`src/rtl/fb_fetch_arbiter_if.sv`:
```
// Framebuffer arbiter bus: VGA group-fetch port, CPU pixel port and SRAM port.
// The arbiter takes the slave view; requesters plus the SRAM sit on the master view.
interface fb_fetch_arbiter_if #(
    parameter int ADDR_W = 19
);
    logic              vga_fetch_en;
    logic [4:0]        vga_x_group;
    logic [8:0]        vga_y_val;
    logic [383:0]      vga_buf;
    logic              vga_buf_valid;
    logic              cpu_req;
    logic              cpu_we;
    logic [ADDR_W-1:0] cpu_addr;
    logic [11:0]       cpu_wdata;
    logic              cpu_ack;
    logic [11:0]       cpu_rdata;
    logic              mem_en;
    logic              mem_we;
    logic [ADDR_W-1:0] mem_addr;
    logic [11:0]       mem_wdata;
    logic [11:0]       mem_rdata;

    modport slave (
        input  vga_fetch_en, vga_x_group, vga_y_val,
        input  cpu_req, cpu_we, cpu_addr, cpu_wdata,
        input  mem_rdata,
        output vga_buf, vga_buf_valid, cpu_ack, cpu_rdata,
        output mem_en, mem_we, mem_addr, mem_wdata
    );

    modport master (
        output vga_fetch_en, vga_x_group, vga_y_val,
        output cpu_req, cpu_we, cpu_addr, cpu_wdata,
        output mem_rdata,
        input  vga_buf, vga_buf_valid, cpu_ack, cpu_rdata,
        input  mem_en, mem_we, mem_addr, mem_wdata
    );
endinterface

```
`src/rtl/fb_fetch_arbiter.sv`:
```
// Single-port framebuffer SRAM arbiter: 32-pixel VGA group bursts with priority, CPU pixel accesses in between.
// Optional FB_STALL_STATS_EN adds stat_cpu_stall, a saturating count of cycles the CPU waits.
module fb_fetch_arbiter #(
    parameter int H_ACTIVE = 640,
    parameter int V_ACTIVE = 480,
    parameter int GROUPS   = 20,
    parameter int ADDR_W   = 19
) (
    input  logic              clk,
    input  logic              rst,
    fb_fetch_arbiter_if.slave bus
`ifdef FB_STALL_STATS_EN
    ,
    output logic [15:0]       stat_cpu_stall
`endif
);
    localparam int FB_SIZE = H_ACTIVE * V_ACTIVE;
    localparam int NPIX    = 32;

    typedef enum logic [2:0] {IDLE, VGA_BURST, VGA_DRAIN, CPU_RD, CPU_DONE} state_e;

    state_e                state_q, state_d;
    logic [4:0]            idx_q, idx_d;
    logic [ADDR_W-1:0]     base_q, base_d;
    logic                  pend_q, pend_d;
    logic [13:0]           pend_tag_q, pend_tag_d;
    logic                  tag_vld_q, tag_vld_d;
    logic [13:0]           tag_q, tag_d;
    logic [NPIX-2:0][11:0] stg_q;
    logic [NPIX*12-1:0]    buf_q, buf_d;
    logic                  bufv_q, bufv_d;
    logic [11:0]           rdata_q, rdata_d;

    logic [13:0] req_tag, sel_tag;
    logic        req_new, sel_vld, cpu_in_range;

    // Tag is {y, group}; a fresh request can start a burst in the same IDLE cycle it appears.
    assign req_tag      = {bus.vga_y_val, bus.vga_x_group};
    assign req_new      = bus.vga_fetch_en && (32'(bus.vga_x_group) < GROUPS) &&
                          (!tag_vld_q || (req_tag != tag_q));
    assign sel_vld      = req_new || pend_q;
    assign sel_tag      = req_new ? req_tag : pend_tag_q;
    assign cpu_in_range = 32'(bus.cpu_addr) < FB_SIZE;

    always_comb begin
        state_d       = state_q;
        idx_d         = idx_q;
        base_d        = base_q;
        pend_d        = pend_q;
        pend_tag_d    = pend_tag_q;
        tag_vld_d     = tag_vld_q;
        tag_d         = tag_q;
        buf_d         = buf_q;
        bufv_d        = 1'b0;
        rdata_d       = rdata_q;
        bus.mem_en    = 1'b0;
        bus.mem_we    = 1'b0;
        bus.mem_addr  = '0;
        bus.mem_wdata = '0;
        bus.cpu_ack   = 1'b0;

        if (req_new) begin
            tag_d      = req_tag;
            tag_vld_d  = 1'b1;
            pend_d     = 1'b1;
            pend_tag_d = req_tag;
        end

        case (state_q)
            IDLE: begin
                if (sel_vld) begin
                    state_d = VGA_BURST;
                    idx_d   = '0;
                    pend_d  = 1'b0;
                    base_d  = ADDR_W'(int'(sel_tag[13:5]) * H_ACTIVE + int'(sel_tag[4:0]) * NPIX);
                end else if (bus.cpu_req) begin
                    state_d = CPU_RD;
                end
            end
            VGA_BURST: begin
                bus.mem_en   = 1'b1;
                bus.mem_addr = base_q + ADDR_W'(idx_q);
                idx_d        = idx_q + 5'd1;
                if (idx_q == 5'(NPIX - 1)) state_d = VGA_DRAIN;
            end
            VGA_DRAIN: begin
                // Whole buffer replaced in one edge so the consumer never sees a mix of groups.
                buf_d   = {bus.mem_rdata, stg_q};
                bufv_d  = 1'b1;
                state_d = IDLE;
            end
            CPU_RD: begin
                bus.mem_en    = cpu_in_range;
                bus.mem_we    = bus.cpu_we && cpu_in_range;
                bus.mem_addr  = cpu_in_range ? bus.cpu_addr : '0;
                bus.mem_wdata = cpu_in_range ? bus.cpu_wdata : '0;
                state_d       = CPU_DONE;
            end
            CPU_DONE: begin
                bus.cpu_ack = 1'b1;
                if (!bus.cpu_we) rdata_d = cpu_in_range ? bus.mem_rdata : '0;
                state_d = IDLE;
            end
            default: state_d = IDLE;
        endcase
    end

    assign bus.cpu_rdata     = rdata_d;
    assign bus.vga_buf       = buf_q;
    assign bus.vga_buf_valid = bufv_q;

    // Word for burst index i-1 arrives while index i is on the address bus.
    always_ff @(posedge clk) begin
        if (state_q == VGA_BURST && idx_q != 5'd0) stg_q[idx_q - 5'd1] <= bus.mem_rdata;
    end

    always_ff @(posedge clk) begin
        if (!rst) begin
            state_q    <= IDLE;
            idx_q      <= '0;
            base_q     <= '0;
            pend_q     <= 1'b0;
            pend_tag_q <= '0;
            tag_vld_q  <= 1'b0;
            tag_q      <= '0;
            buf_q      <= '0;
            bufv_q     <= 1'b0;
            rdata_q    <= '0;
        end else begin
            state_q    <= state_d;
            idx_q      <= idx_d;
            base_q     <= base_d;
            pend_q     <= pend_d;
            pend_tag_q <= pend_tag_d;
            tag_vld_q  <= tag_vld_d;
            tag_q      <= tag_d;
            buf_q      <= buf_d;
            bufv_q     <= bufv_d;
            rdata_q    <= rdata_d;
        end
    end

`ifdef FB_STALL_STATS_EN
    logic [15:0] stall_q;

    always_ff @(posedge clk) begin
        if (!rst) begin
            stall_q <= '0;
        end else if (bus.cpu_req && state_q != CPU_RD && state_q != CPU_DONE &&
                     stall_q != 16'hFFFF) begin
            stall_q <= stall_q + 16'd1;
        end
    end

    assign stat_cpu_stall = stall_q;
`endif
endmodule

```
`src/flat_wrapper.sv`:
```
// flat-port wrapper written by rule: the top's interface ports become plain ports
module fb_fetch_arbiter_flat 
#(
    parameter int H_ACTIVE = 640,
    parameter int V_ACTIVE = 480,
    parameter int GROUPS   = 20,
    parameter int ADDR_W   = 19
)
  (clk, rst, bus_vga_fetch_en, bus_vga_x_group, bus_vga_y_val, bus_cpu_req, bus_cpu_we, bus_cpu_addr, bus_cpu_wdata, bus_mem_rdata, bus_vga_buf, bus_vga_buf_valid, bus_cpu_ack, bus_cpu_rdata, bus_mem_en, bus_mem_we, bus_mem_addr, bus_mem_wdata);
  fb_fetch_arbiter_if #(.ADDR_W(ADDR_W)) bus_i ();
  input  logic clk;
  input  logic rst;
  input wire logic [$bits(bus_i.vga_fetch_en)-1:0] bus_vga_fetch_en;
  input wire logic [$bits(bus_i.vga_x_group)-1:0] bus_vga_x_group;
  input wire logic [$bits(bus_i.vga_y_val)-1:0] bus_vga_y_val;
  input wire logic [$bits(bus_i.cpu_req)-1:0] bus_cpu_req;
  input wire logic [$bits(bus_i.cpu_we)-1:0] bus_cpu_we;
  input wire logic [$bits(bus_i.cpu_addr)-1:0] bus_cpu_addr;
  input wire logic [$bits(bus_i.cpu_wdata)-1:0] bus_cpu_wdata;
  input wire logic [$bits(bus_i.mem_rdata)-1:0] bus_mem_rdata;
  output wire logic [$bits(bus_i.vga_buf)-1:0] bus_vga_buf;
  output wire logic [$bits(bus_i.vga_buf_valid)-1:0] bus_vga_buf_valid;
  output wire logic [$bits(bus_i.cpu_ack)-1:0] bus_cpu_ack;
  output wire logic [$bits(bus_i.cpu_rdata)-1:0] bus_cpu_rdata;
  output wire logic [$bits(bus_i.mem_en)-1:0] bus_mem_en;
  output wire logic [$bits(bus_i.mem_we)-1:0] bus_mem_we;
  output wire logic [$bits(bus_i.mem_addr)-1:0] bus_mem_addr;
  output wire logic [$bits(bus_i.mem_wdata)-1:0] bus_mem_wdata;
  assign bus_i.vga_fetch_en = bus_vga_fetch_en;
  assign bus_i.vga_x_group = bus_vga_x_group;
  assign bus_i.vga_y_val = bus_vga_y_val;
  assign bus_i.cpu_req = bus_cpu_req;
  assign bus_i.cpu_we = bus_cpu_we;
  assign bus_i.cpu_addr = bus_cpu_addr;
  assign bus_i.cpu_wdata = bus_cpu_wdata;
  assign bus_i.mem_rdata = bus_mem_rdata;
  assign bus_vga_buf = bus_i.vga_buf;
  assign bus_vga_buf_valid = bus_i.vga_buf_valid;
  assign bus_cpu_ack = bus_i.cpu_ack;
  assign bus_cpu_rdata = bus_i.cpu_rdata;
  assign bus_mem_en = bus_i.mem_en;
  assign bus_mem_we = bus_i.mem_we;
  assign bus_mem_addr = bus_i.mem_addr;
  assign bus_mem_wdata = bus_i.mem_wdata;
  fb_fetch_arbiter #(.H_ACTIVE(H_ACTIVE), .V_ACTIVE(V_ACTIVE), .GROUPS(GROUPS), .ADDR_W(ADDR_W)) u_core (.clk(clk), .rst(rst), .bus(bus_i));
endmodule
```
`config.mk`:
```
export PLATFORM = asap7
export DESIGN_NAME = fb_fetch_arbiter_flat
export DESIGN_NICKNAME = d
export VERILOG_FILES = /design/src/rtl/fb_fetch_arbiter_if.sv /design/src/rtl/fb_fetch_arbiter.sv /design/src/flat_wrapper.sv
export SDC_FILE = /design/constraint.sdc
export NUM_CORES = 1
export LEC_CHECK = 0
export ABC_CLOCK_PERIOD_IN_PS = 1010
export BUFFER_PORTS_ARGS = -buffer_cell BUFx2_ASAP7_75t_R
export CAP_MARGIN = 30
export CORE_MARGIN = 1.5
export CORE_UTILIZATION = 36
export CORNER = TC
export CTS_CLUSTER_SIZE = 40
export DETAILED_ROUTE_END_ITERATION = 16
export PLACE_DENSITY = 0.62
export SLEW_MARGIN = 20
export SYNTH_ARGS = -nofsm -noshare
export SYNTH_HDL_FRONTEND = slang
export SYNTH_SLANG_ARGS = --single-unit
```
`constraint.sdc`:
```
# times in ps, capacitances in fF
create_clock -name clk -period 1010 [get_ports clk]
set_clock_uncertainty 20 [all_clocks]
set_input_delay 101 -clock clk [delete_from_list [all_inputs] [get_ports clk]]
set_output_delay 101 -clock clk [all_outputs]
set_load 1 [all_outputs]
```
==> run summary, run 1 <==
Fin. max-slew vios - 0
Synth-to-Final Area Change - 11.2%
DR vias/cell - 7.31
Die Y - 39.3 µm
XOR/XNOR share of the synthesized area - 1.52%
Compound-Gate Fraction of Synth Area - 20.8%
ANT cells - 0
Max IR drop VDD - 1.58 mV
Setup Buffers After CTS - 0
Root Driver - BUFx8
Iter 0 DRT Violations - 687
GR Util All Layers - 8.55%
Post-detailed-route wirelength per cell - 2.74 µm
Fin util - 40.2%
Post-Place Cells - 4052
Sum Neg Setup Slack - 0 ps
DR vias - 30400
Final #Nets - 3852
Seq/Total Area, Yosys - 50.5%
Port Buffer Count - 492
Pleak - 530 nW
Crit Path Max Fanout - 37
Max stage delay on crit path - 116 ps
H-Tree Depth - 2
Commonest non-fill, non-tap cell in the layout - DFFHQNx1
Multi-input logic area - 194 µm²
Tmin final - 744 ps
Drt first pass iters - 4
Max cap viols - 0
Final hold vios - 0
Post-DP HPWL - 7500 µm
Die width - 39.3 µm
Avg Cell Area, Syn - 0.136 µm²
Period utilization - 73.6%
Synth warn - 1
Highest Clock Rate - 1340 MHz
Drt drc - 0
CP max stage cell - NAND2x2
I/O Pins - 493
Vias in the first global route - 26000
Area of the mapped netlist - 475 µm²
Filler-free cell count of the finished design - 4160
CTS max path bufs - 3
Hold WS - 8.60 ps
Adder-cell share of the synthesized area - 0.129%
Synth cell types - 43
Largest family of logic cells by synthesized area - compound AO/OA/AOI/OAI gates
PwrDens - 4380 nW/µm²
Commonest non-fill, non-tap cells in the layout - 821 x DFFHQNx1, 786 x NAND2x1, 496 x BUFx2
Worst-Margin Slew - 275 ps
CTS Buf Count - 47
Yosys reg bits - 821
WP data arrival - 814 ps
Worst Setup Path Type - reg -> reg
Total Wirelength - 11400 µm
Register area - 239 µm²
Final setup vio count - 0
Share of cells above drive strength 1 - 41.3%
Row count - 134
Clk slew on worst S/H paths - 21 ps
Clk Latency, worst-skew pair - 107 ps
Largest net degree at the start of global routing - 188
Antenna viol nets, final - 0
Fill cells - 6081
CTS tree - built
Post-cts sizing count - 0
Simple-gate share of the synthesized area - 18.5%
Initial Util - 36.1%
RSZ-0062 raised after global routing - no
GP Congestion - 0.550
Clk sinks - 821
First-pass GRT wire length - 16300 µm
DIE AREA - 1540 µm²
Status - complete, no violations
Slew HR - 13.9%
Setup crit end kind - register
Cell breakdown of the critical path - XNOR2x2 > OR4x1 > OR4x1 > NAND2x2 > AO21x2 > AND2x2 > FAx1 > AO31x2 > AOI21x1 > AND2x2 > AND4x2 > AND5x2 > AO211x2
Core ar. - 1310 µm²
Hold Buf Count CTS - 1
Remaining Overflow, GRT - 0
WP data required - 1081 ps
Synth Instances - 3479
Startpoint class of the critical path - register
Worst Hold Class - in -> reg
Syn nets - 3544
-- layer usage --
layer | global-route usage (%) | wire, µm | vias up
M6 | 0 | 0 | 0
M4 | 2.88 | 1000 | 322
M2 | 20.9 | 4860 | 16800
M3 | 16.6 | 5220 | 1459
M5 | 1.42 | 299 | 2
M7 | 0 | 0 | -
M1 | - | - | 11800
-- final cells by class --
type / instances / share of cell area, %
Sequential cell: 821 / 45.4
Multi-Input combinational cell: 1928 / 36.8
Timing Repair Buffer: 550 / 8.23
Clock buffer: 70 / 3.70
Inverter: 439 / 3.64
Tap cell: 336 / 1.86
Clock inverter: 16 / 0.370
-- synth_stat cells, drive strengths merged --
master / instances / area, µm²
AND2: 64 / 5.60
AND3: 35 / 3.08
AND4: 11 / 1.15
AND5: 1 / 0.292
AO21: 37 / 3.27
AO211: 1 / 0.233
AO22: 20 / 2.64
AO221: 1 / 0.146
AO31: 3 / 0.700
AO32: 6 / 0.700
AOI21: 8 / 0.933
AOI211: 6 / 1.05
AOI22: 1 / 0.146
AOI221: 1 / 0.204
BUF: 291 / 21.4
DFFHQN: 821 / 239
FA: 3 / 0.612
INV: 439 / 19.2
NAND2: 788 / 69.1
NAND3: 1 / 0.160
NOR2: 14 / 1.22
NOR3: 2 / 0.321
OA21: 389 / 39.7
OA211: 408 / 47.6
OA221: 2 / 0.467
OA31: 1 / 0.219
OAI21: 7 / 0.816
OR2: 31 / 2.71
OR3: 18 / 1.59
OR4: 18 / 1.84
OR5: 7 / 0.816
XNOR2: 27 / 4.49
XOR2: 17 / 2.74
-- registers in the layout (all words and copies together) (netlist names), 3 cells and up --
| register | count |
|---|---|
| u_core.base_q | 14 |
| u_core.bus.vga_buf | 384 |
| u_core.idx_q | 5 |
| u_core.pend_tag_q | 14 |
| u_core.rdata_q | 12 |
| u_core.state_q | 3 |
| u_core.stg_q | 372 |
| u_core.tag_q | 14 |
-- worst max-delay path, delay by kind of cell, from the launching register on --
family                     cells  cell delay, ps
AOI/OAI and AO/OA              4             132
xor gates and xnor gates       1              40
adders and majority gates      1              66
DFF                            1              64
and+or+nand+nor                7             400
-- power breakdown --
part	total [mW]	internal, mW	switching (mW)
Clock	0.773	0.417	0.355
Combinational	0.404	0.192	0.211
Sequential	1.14	1.11	0.0316
Total	2.31	1.72	0.598
-- worst paths after layout --
check | end | startpoint | slack [ps] | cells after the start
worst max-delay path | u_core.base_q[17]$_SDFFE_PN0P_ | u_core.tag_q[12]$_SDFFE_PN0P_ | 266 | 13
worst min register to register | u_core.stg_q[155]$_DFFE_PP_ | u_core.stg_q[155]$_DFFE_PP_ | 48 | 2
worst min-delay path | u_core.tag_q[3]$_SDFFE_PN0P_ | bus_vga_x_group[3] | 9 | 3
worst max register to register | u_core.base_q[17]$_SDFFE_PN0P_ | u_core.tag_q[12]$_SDFFE_PN0P_ | 266 | 13
-- logic make-up after synthesis --
family / after synthesis
flops: 821
compound gates: 891
fa+ha+maj: 3
simple gates: 990
buf+inv: 730
xor+xnor: 44
-- through the flow --
stage          setup slack [ps]  power, mW  instance area [µm²]
2_1_floorplan               370       1.45                  475
3_3_place_gp                218       1.58                  503
5_1_grt                     242       2.38                  528
3_5_place_dp                211       1.58                  503
6_report                    266       2.31                  528
4_1_cts                     268       2.33                  524
(Power assumes the default switching activity.)
==> run 2, diff against run 1 <==
--- a/config.mk
+++ b/config.mk
@@ -5,7 +5,8 @@
 export SDC_FILE = /design/constraint.sdc
 export NUM_CORES = 1
 export LEC_CHECK = 0
-export ABC_CLOCK_PERIOD_IN_PS = 1010
+export ABC_AREA = 1
+export ABC_CLOCK_PERIOD_IN_PS = 611
 export BUFFER_PORTS_ARGS = -buffer_cell BUFx2_ASAP7_75t_R
 export CAP_MARGIN = 30
 export CORE_MARGIN = 1.5
@@ -13,7 +14,7 @@
 export CORNER = TC
 export CTS_CLUSTER_SIZE = 40
 export DETAILED_ROUTE_END_ITERATION = 16
-export PLACE_DENSITY = 0.62
+export PLACE_DENSITY = 0.64
 export SLEW_MARGIN = 20
 export SYNTH_ARGS = -nofsm -noshare
 export SYNTH_HDL_FRONTEND = slang
==> constraint.sdc (replaced) <==
# times in ps, capacitances in fF
create_clock -name clk -period 611 [get_ports clk]
set_clock_uncertainty 20 [all_clocks]
set_input_delay 61.1 -clock clk [delete_from_list [all_inputs] [get_ports clk]]
set_output_delay 61.1 -clock clk [all_outputs]
set_load 1 [all_outputs]
==> run 2 against run 1 <==
Via count shrank 0.86%; first-iteration DRC count decreased by 22%; combinational power increased to 3.2 times the previous value; register-to-register slack worse by 230 ps; setup slack lost 230 ps; core utilization is 0.87 points higher; cell area increased by 0.79%.
==> run summary, run 2 <==
Period utilization - 94.6%
Max cap viols - 0
Clock share of power - 25.7%
WL M3 - 5140 µm
Switching Share - 30.3%
Final setup vio count - 0
Port Buffer Count - 492
Slew HR - 24.5%
Worst Hold Class - in -> reg
Row count - 133
M4 WL - 1020 µm
Vias in the first global route - 27200
Seq/Total Area, Yosys - 51.0%
WP data arrival - 657 ps
Post-DP HPWL - 7590 µm
Cell accounting for the most synthesized area - DFFHQNx1
Die width - 39.1 µm
RSZ-0062 raised after global routing - no
Synth cell count leaders - 821 x DFFHQNx1, 661 x AO21x1, 517 x INVx1
Net Sw Power - 1.50 mW
I/O Pins - 493
Post-cts sizing count - 0
Clk Latency, worst-skew pair - 109 ps
Startpoint class of the critical path - register
CTS Buf Count - 46
Synth-to-Final Area Change - 13.4%
Max stage delay on crit path - 67 ps
Synth cell types - 28
Placed instance area - 503 µm²
Setup crit end kind - register
Most numerous cell in the Yosys netlist - DFFHQNx1
Highest Clock Rate - 1730 MHz
Total Wirelength - 11400 µm
Crit Path Max Fanout - 13
Max IR drop VDD - 3.11 mV
Compound-Gate Fraction of Synth Area - 26.8%
Setup Buffers After CTS - 0
Largest net degree at the start of global routing - 171
Worst Setup Path Type - reg -> reg
Top cell by count, worst path - NAND2x1
DIE AREA - 1530 µm²
Die Y - 39.1 µm
Drt first pass iters - 4
Yosys reg bits - 821
Sequential Power Share - 48.3%
Wl on M2 - 4950 µm
DR vias/cell - 6.99
Design area - 532 µm²
Syn nets - 3577
PwrDens - 9340 nW/µm²
Remaining Overflow, GRT - 0
Combinational power share - 26.0%
Post-detailed-route wirelength per cell - 2.64 µm
XOR/XNOR share of the synthesized area - 1.81%
GP Congestion - 0.562
Sum Neg Setup Slack - 0 ps
Adder-cell share of the synthesized area - 0.131%
Commonest non-fill, non-tap cells in the layout - 821 x DFFHQNx1, 661 x AO21x1, 559 x BUFx2
Root Driver - BUFx8
Int Power - 3.46 mW
Core ar. - 1300 µm²
Avg Cell Area, Syn - 0.134 µm²
Max reg flops - 384
Final hold vios - 0
Final worst setup slack - 32.8 ps
Clk sinks - 821
GR Util All Layers - 8.69%
Initial Util - 36.2%
Area fraction of the dominant cell type after synthesis - 51.0%
First-pass GRT wire length - 16600 µm
Commonest non-fill, non-tap cell in the layout - DFFHQNx1
Tmin final - 578 ps
CTS max path bufs - 3
Share of cells above drive strength 1 - 26.0%
Area of the mapped netlist - 469 µm²
Simple-gate share of the synthesized area - 11.5%
Synth warn - 1
Asr flop ratio synth - 0%
Status - complete, no violations
Dpl ws - 8.37 ps
Clk slew on worst S/H paths - 20 ps
Largest family of logic cells by synthesized area - compound AO/OA/AOI/OAI gates
Worst-Margin Slew - 241 ps
Iter 0 DRT Violations - 539
Drt drc - 0
Synth Instances - 3512
Cell breakdown of the critical path - OR2x2 > NAND2x1 > INVx1 > NAND2x1 > NOR2x1 > AOI21x1 > BUFx3 > NAND2x1 > NAND2x1 > FAx1 > INVx1 > OA21x2 > OAI21x1 > NOR2x1 > OAI21x1 > AOI21x1 > NAND2x1 > NOR2x1 > XOR2x2 > OA21x2
Primary FF master, synth - DFFHQNx1
Fin. max-slew vios - 0
H-Tree Depth - 2
Hold Buf Count CTS - 64
Antenna viol nets, final - 0
Largest cells by area after synthesis - DFFHQNx1 51%, AO21x1 12%, AOI21x1 9.1%
WP data required - 690 ps
DR vias - 30200
ANT cells - 0
CTS tree - built
Final #Nets - 4010
CP max stage cell - FAx1
Pleak - 500 nW
## run 2: layout make-up
class,instances,area [µm²]
clock buffer,67,18.9
clock inverter,19,2.99
fill,6273,763
inverter,519,22.8
multi-input combinational,1925,189
sequential,821,239
tap,333,9.71
timing repair buffer,632,49.5
## run 2: critical path, delay by kind of cell (launching register included)
kind | cells | cell delay [ps]
AOI/OAI and AO/OA | 6 | 142
xor gates and xnor gates | 1 | 30
adders and majority gates | 1 | 67
buffers and inverters | 3 | 73
DFF | 1 | 60
and+or+nand+nor | 9 | 174
## run 2: metrics by stage
stage	utilization [%]	total power, mW	hold slack, ps	cells
final	41.1	4.97	10.7	4316
after global routing	41.1	5.12	5.23	4316
after CTS	40.9	4.99	2.35	4303
after detailed placement	38.8	3.75	33.0	4153
after global placement	38.8	3.75	32.6	4153
after floorplan	-	3.35	31.4	3512
## run 2: final timing paths
| path | start | endpoint | slack [ps] | cells after the start |
|---|---|---|---|---|
| max reg2reg | u_core.tag_q[0]$_SDFFE_PN0P_ | u_core.base_q[16]$_SDFFE_PN0P_ | 33 | 20 |
| min | bus_vga_y_val[4] | u_core.tag_q[9]$_SDFFE_PN0P_ | 11 | 5 |
| max | u_core.tag_q[0]$_SDFFE_PN0P_ | u_core.base_q[16]$_SDFFE_PN0P_ | 33 | 20 |
| min reg2reg | u_core.bus.vga_buf[98]$_SDFFE_PN0P_ | u_core.bus.vga_buf[98]$_SDFFE_PN0P_ | 32 | 1 |
## run 2: logic make-up after synthesis
kind of cell    count (synthesis)
flops                         821
buf+inv                       766
simple gates                  608
compound gates               1261
xor+xnor                       53
fa+ha+maj                       3
## run 2: routing by layer
| metal | global-route usage [%] | vias up |
|---|---|---|
| M1 | - | 12000 |
| M2 | 21.6 | 16400 |
| M3 | 16.6 | 1469 |
| M4 | 2.86 | 300 |
| M5 | 1.33 | 2 |
| M6 | 0 | 0 |
| M7 | 0 | - |
## run 2: power groups by stage
stage	sequential, mW	combinational (mW)	clock [mW]
3_3_place_gp	2.47	1.28	0
2_1_floorplan	2.41	0.934	0
4_1_cts	2.41	1.30	1.29
5_1_grt	2.42	1.38	1.33
3_5_place_dp	2.47	1.29	0
6_report	2.40	1.29	1.27
==> run 3, diff against run 2 <==
--- a/config.mk
+++ b/config.mk
@@ -9,12 +9,14 @@
 export ABC_CLOCK_PERIOD_IN_PS = 611
 export BUFFER_PORTS_ARGS = -buffer_cell BUFx2_ASAP7_75t_R
 export CAP_MARGIN = 30
+export CELL_PAD_IN_SITES_DETAIL_PLACEMENT = 2
+export CELL_PAD_IN_SITES_GLOBAL_PLACEMENT = 2
 export CORE_MARGIN = 1.5
-export CORE_UTILIZATION = 36
+export CORE_UTILIZATION = 34
 export CORNER = TC
 export CTS_CLUSTER_SIZE = 40
 export DETAILED_ROUTE_END_ITERATION = 16
-export PLACE_DENSITY = 0.64
+export PLACE_DENSITY = 0.83
 export SLEW_MARGIN = 20
 export SYNTH_ARGS = -nofsm -noshare
 export SYNTH_HDL_FRONTEND = slang
==> run 3 against run 2 <==
Critical path depth increased by 1; non-clock buffer count decreased by 12; global-route usage increased by 0.39 points; combinational power about the same; setup slack got worse by 2.5 ps; die area increased by 5.4%; wire length increased by 9.7%; register-to-register slack got worse by 2 ps; clock power about the same; sequential share of layout area increased by 0.099 points; sequential cell count unchanged; count of clock-buffer cells in the layout increased by 3.
==> run summary, run 3 (synthesis results as in run 2) <==
Status - complete, no violations
Total Wirelength - 12500 µm
Final #Nets - 3998
Startpoint class of the critical path - register
Antenna viol nets, final - 0
Crit Path Max Fanout - 17
Worst R2R Start - u_core.tag_q[2]$_SDFFE_PN0P_
Largest net degree at the start of global routing - 103
Highest Clock Rate - 1720 MHz
PwrDens - 9370 nW/µm²
M4 WL - 894 µm
WL M3 - 6050 µm
Remaining Overflow, GRT - 0
CTS tree - built
Vias in the first global route - 30000
Worst-Margin Slew - 263 ps
Final hold vios - 0
Setup crit end kind - register
Clk sinks - 821
WP data required - 689 ps
Iter 0 DRT Violations - 549
Hold_sp - bus_mem_rdata[5]
Tmin final - 581 ps
DIE AREA - 1610 µm²
GR Util All Layers - 9.08%
DR vias/cell - 7.11
Post-cts sizing count - 0
Initial Util - 34.2%
GP Congestion - 0.554
Post-Place Cells - 4168
M2 Use GR - 21.0%
Period utilization - 95.0%
H-Tree Depth - 2
Filler-free cell count of the finished design - 4314
Wl on M2 - 5170 µm
FF-to-FF setup slack - 30 ps
Drt first pass iters - 5
Post-DP HPWL - 8450 µm
Share of cells above drive strength 1 - 25.7%
Slew HR - 17.7%
Max reg flops - 384
RSZ-0062 raised after global routing - no
Pleak - 498 nW
CP startpoint - u_core.tag_q[2]$_SDFFE_PN0P_
CTS Buf Count - 46
Final setup vio count - 0
Row count - 137
Clk Latency, worst-skew pair - 107 ps
DR vias - 30700
First-pass GRT wire length - 18400 µm
Root Driver - BUFx8
Synth-to-Final Area Change - 13.2%
Worst Setup Path Type - reg -> reg
Clk slew on worst S/H paths - 21 ps
M4 Usage GRT - 2.63%
Port Buffer Count - 492
Max cap viols - 0
Worst Hold Class - in -> reg
Setup Buffers After CTS - 0
Max IR drop VDD - 3.21 mV
Fin. max-slew vios - 0
Sum Neg Setup Slack - 0 ps
Commonest non-fill, non-tap cell in the layout - DFFHQNx1
I/O Pins - 493
Die width - 40.1 µm
Post-detailed-route wirelength per cell - 2.89 µm
CTS max path bufs - 3
WP data arrival - 659 ps
Commonest non-fill, non-tap cells in the layout - 821 x DFFHQNx1, 661 x AO21x1, 549 x BUFx2
Die Y - 40.1 µm
Fill cells - 7864
GRT busiest layer - M2
Drt drc - 0
ANT cells - 0
Core ar. - 1370 µm²
M3 global-route usage - 18.8%
Hold Buf Count CTS - 52
[run 3: changes by cell type in the layout (fill, tap and decap cells not counted), sizes merged]
cell     before  now
BUF         699  690
CKINVDC       4    3
INV         534  532
[run 3: path summary, 6_finish.rpt]
check	to	depth (start not counted)
min	u_core.stg_q[41]$_DFFE_PP_	2
max	u_core.base_q[16]$_SDFFE_PN0P_	21
min reg2reg	u_core.bus.vga_buf[34]$_SDFFE_PN0P_	1
max reg2reg	u_core.base_q[16]$_SDFFE_PN0P_	21
[run 3: routing by layer]
layer,part of all wire [%],up-vias
M5,2.9,0
M3,49,1212
M6,0,0
M1,-,12000
M2,41,17100
M7,0,-
M4,7.2,349
[run 3: through the flow]
stage	area [µm²]	hold WS, ps	util (%)	power (mW)	worst slack [ps]
after floorplan	469	31.4	-	3.35	39.7
after global placement	504	32.6	36.7	3.76	22.1
after detailed placement	504	33.1	36.7	3.78	7.39
after CTS	530	1.33	38.6	5.01	30.5
after global routing	531	1.80	38.7	5.14	3.04
final	531	5.61	38.7	4.97	30.4
[run 3: power breakdown]
group,switching [mW],internal [mW]
sequential,0.228,2.17
combinational,0.693,0.609
clock,0.591,0.677
total,1.51,3.46
[run 3: area by class of cell]
cell class,instances,area (µm²),share of cell area (%)
clock buffer,70,19.2,3.61
timing repair buffer,620,48.4,9.12
inverter,519,22.8,4.30
clock inverter,16,2.35,0.442
multi-input combinational,1925,189,35.6
sequential,821,239,45.1
tap,343,10.0,1.88
[run 3: worst max-delay path, stage by stage (launching register included)]
cell and delay, ps:
DFFHQNx1 64, XNOR2x2 41, NOR2x1 14, NAND2x1 14
NOR2x1 15, AOI21x1 20, BUFx6f 31, NAND2x2 20
NAND2x2 11, NAND2x1 18, INVx1 15, FAx1 71
INVx1 17, OA21x2 25, OAI21x1 14, NOR2x1 18
OAI21x1 22, AOI21x1 22, NAND2x1 18, NOR2x1 20
XOR2x2 30, OA21x2 23
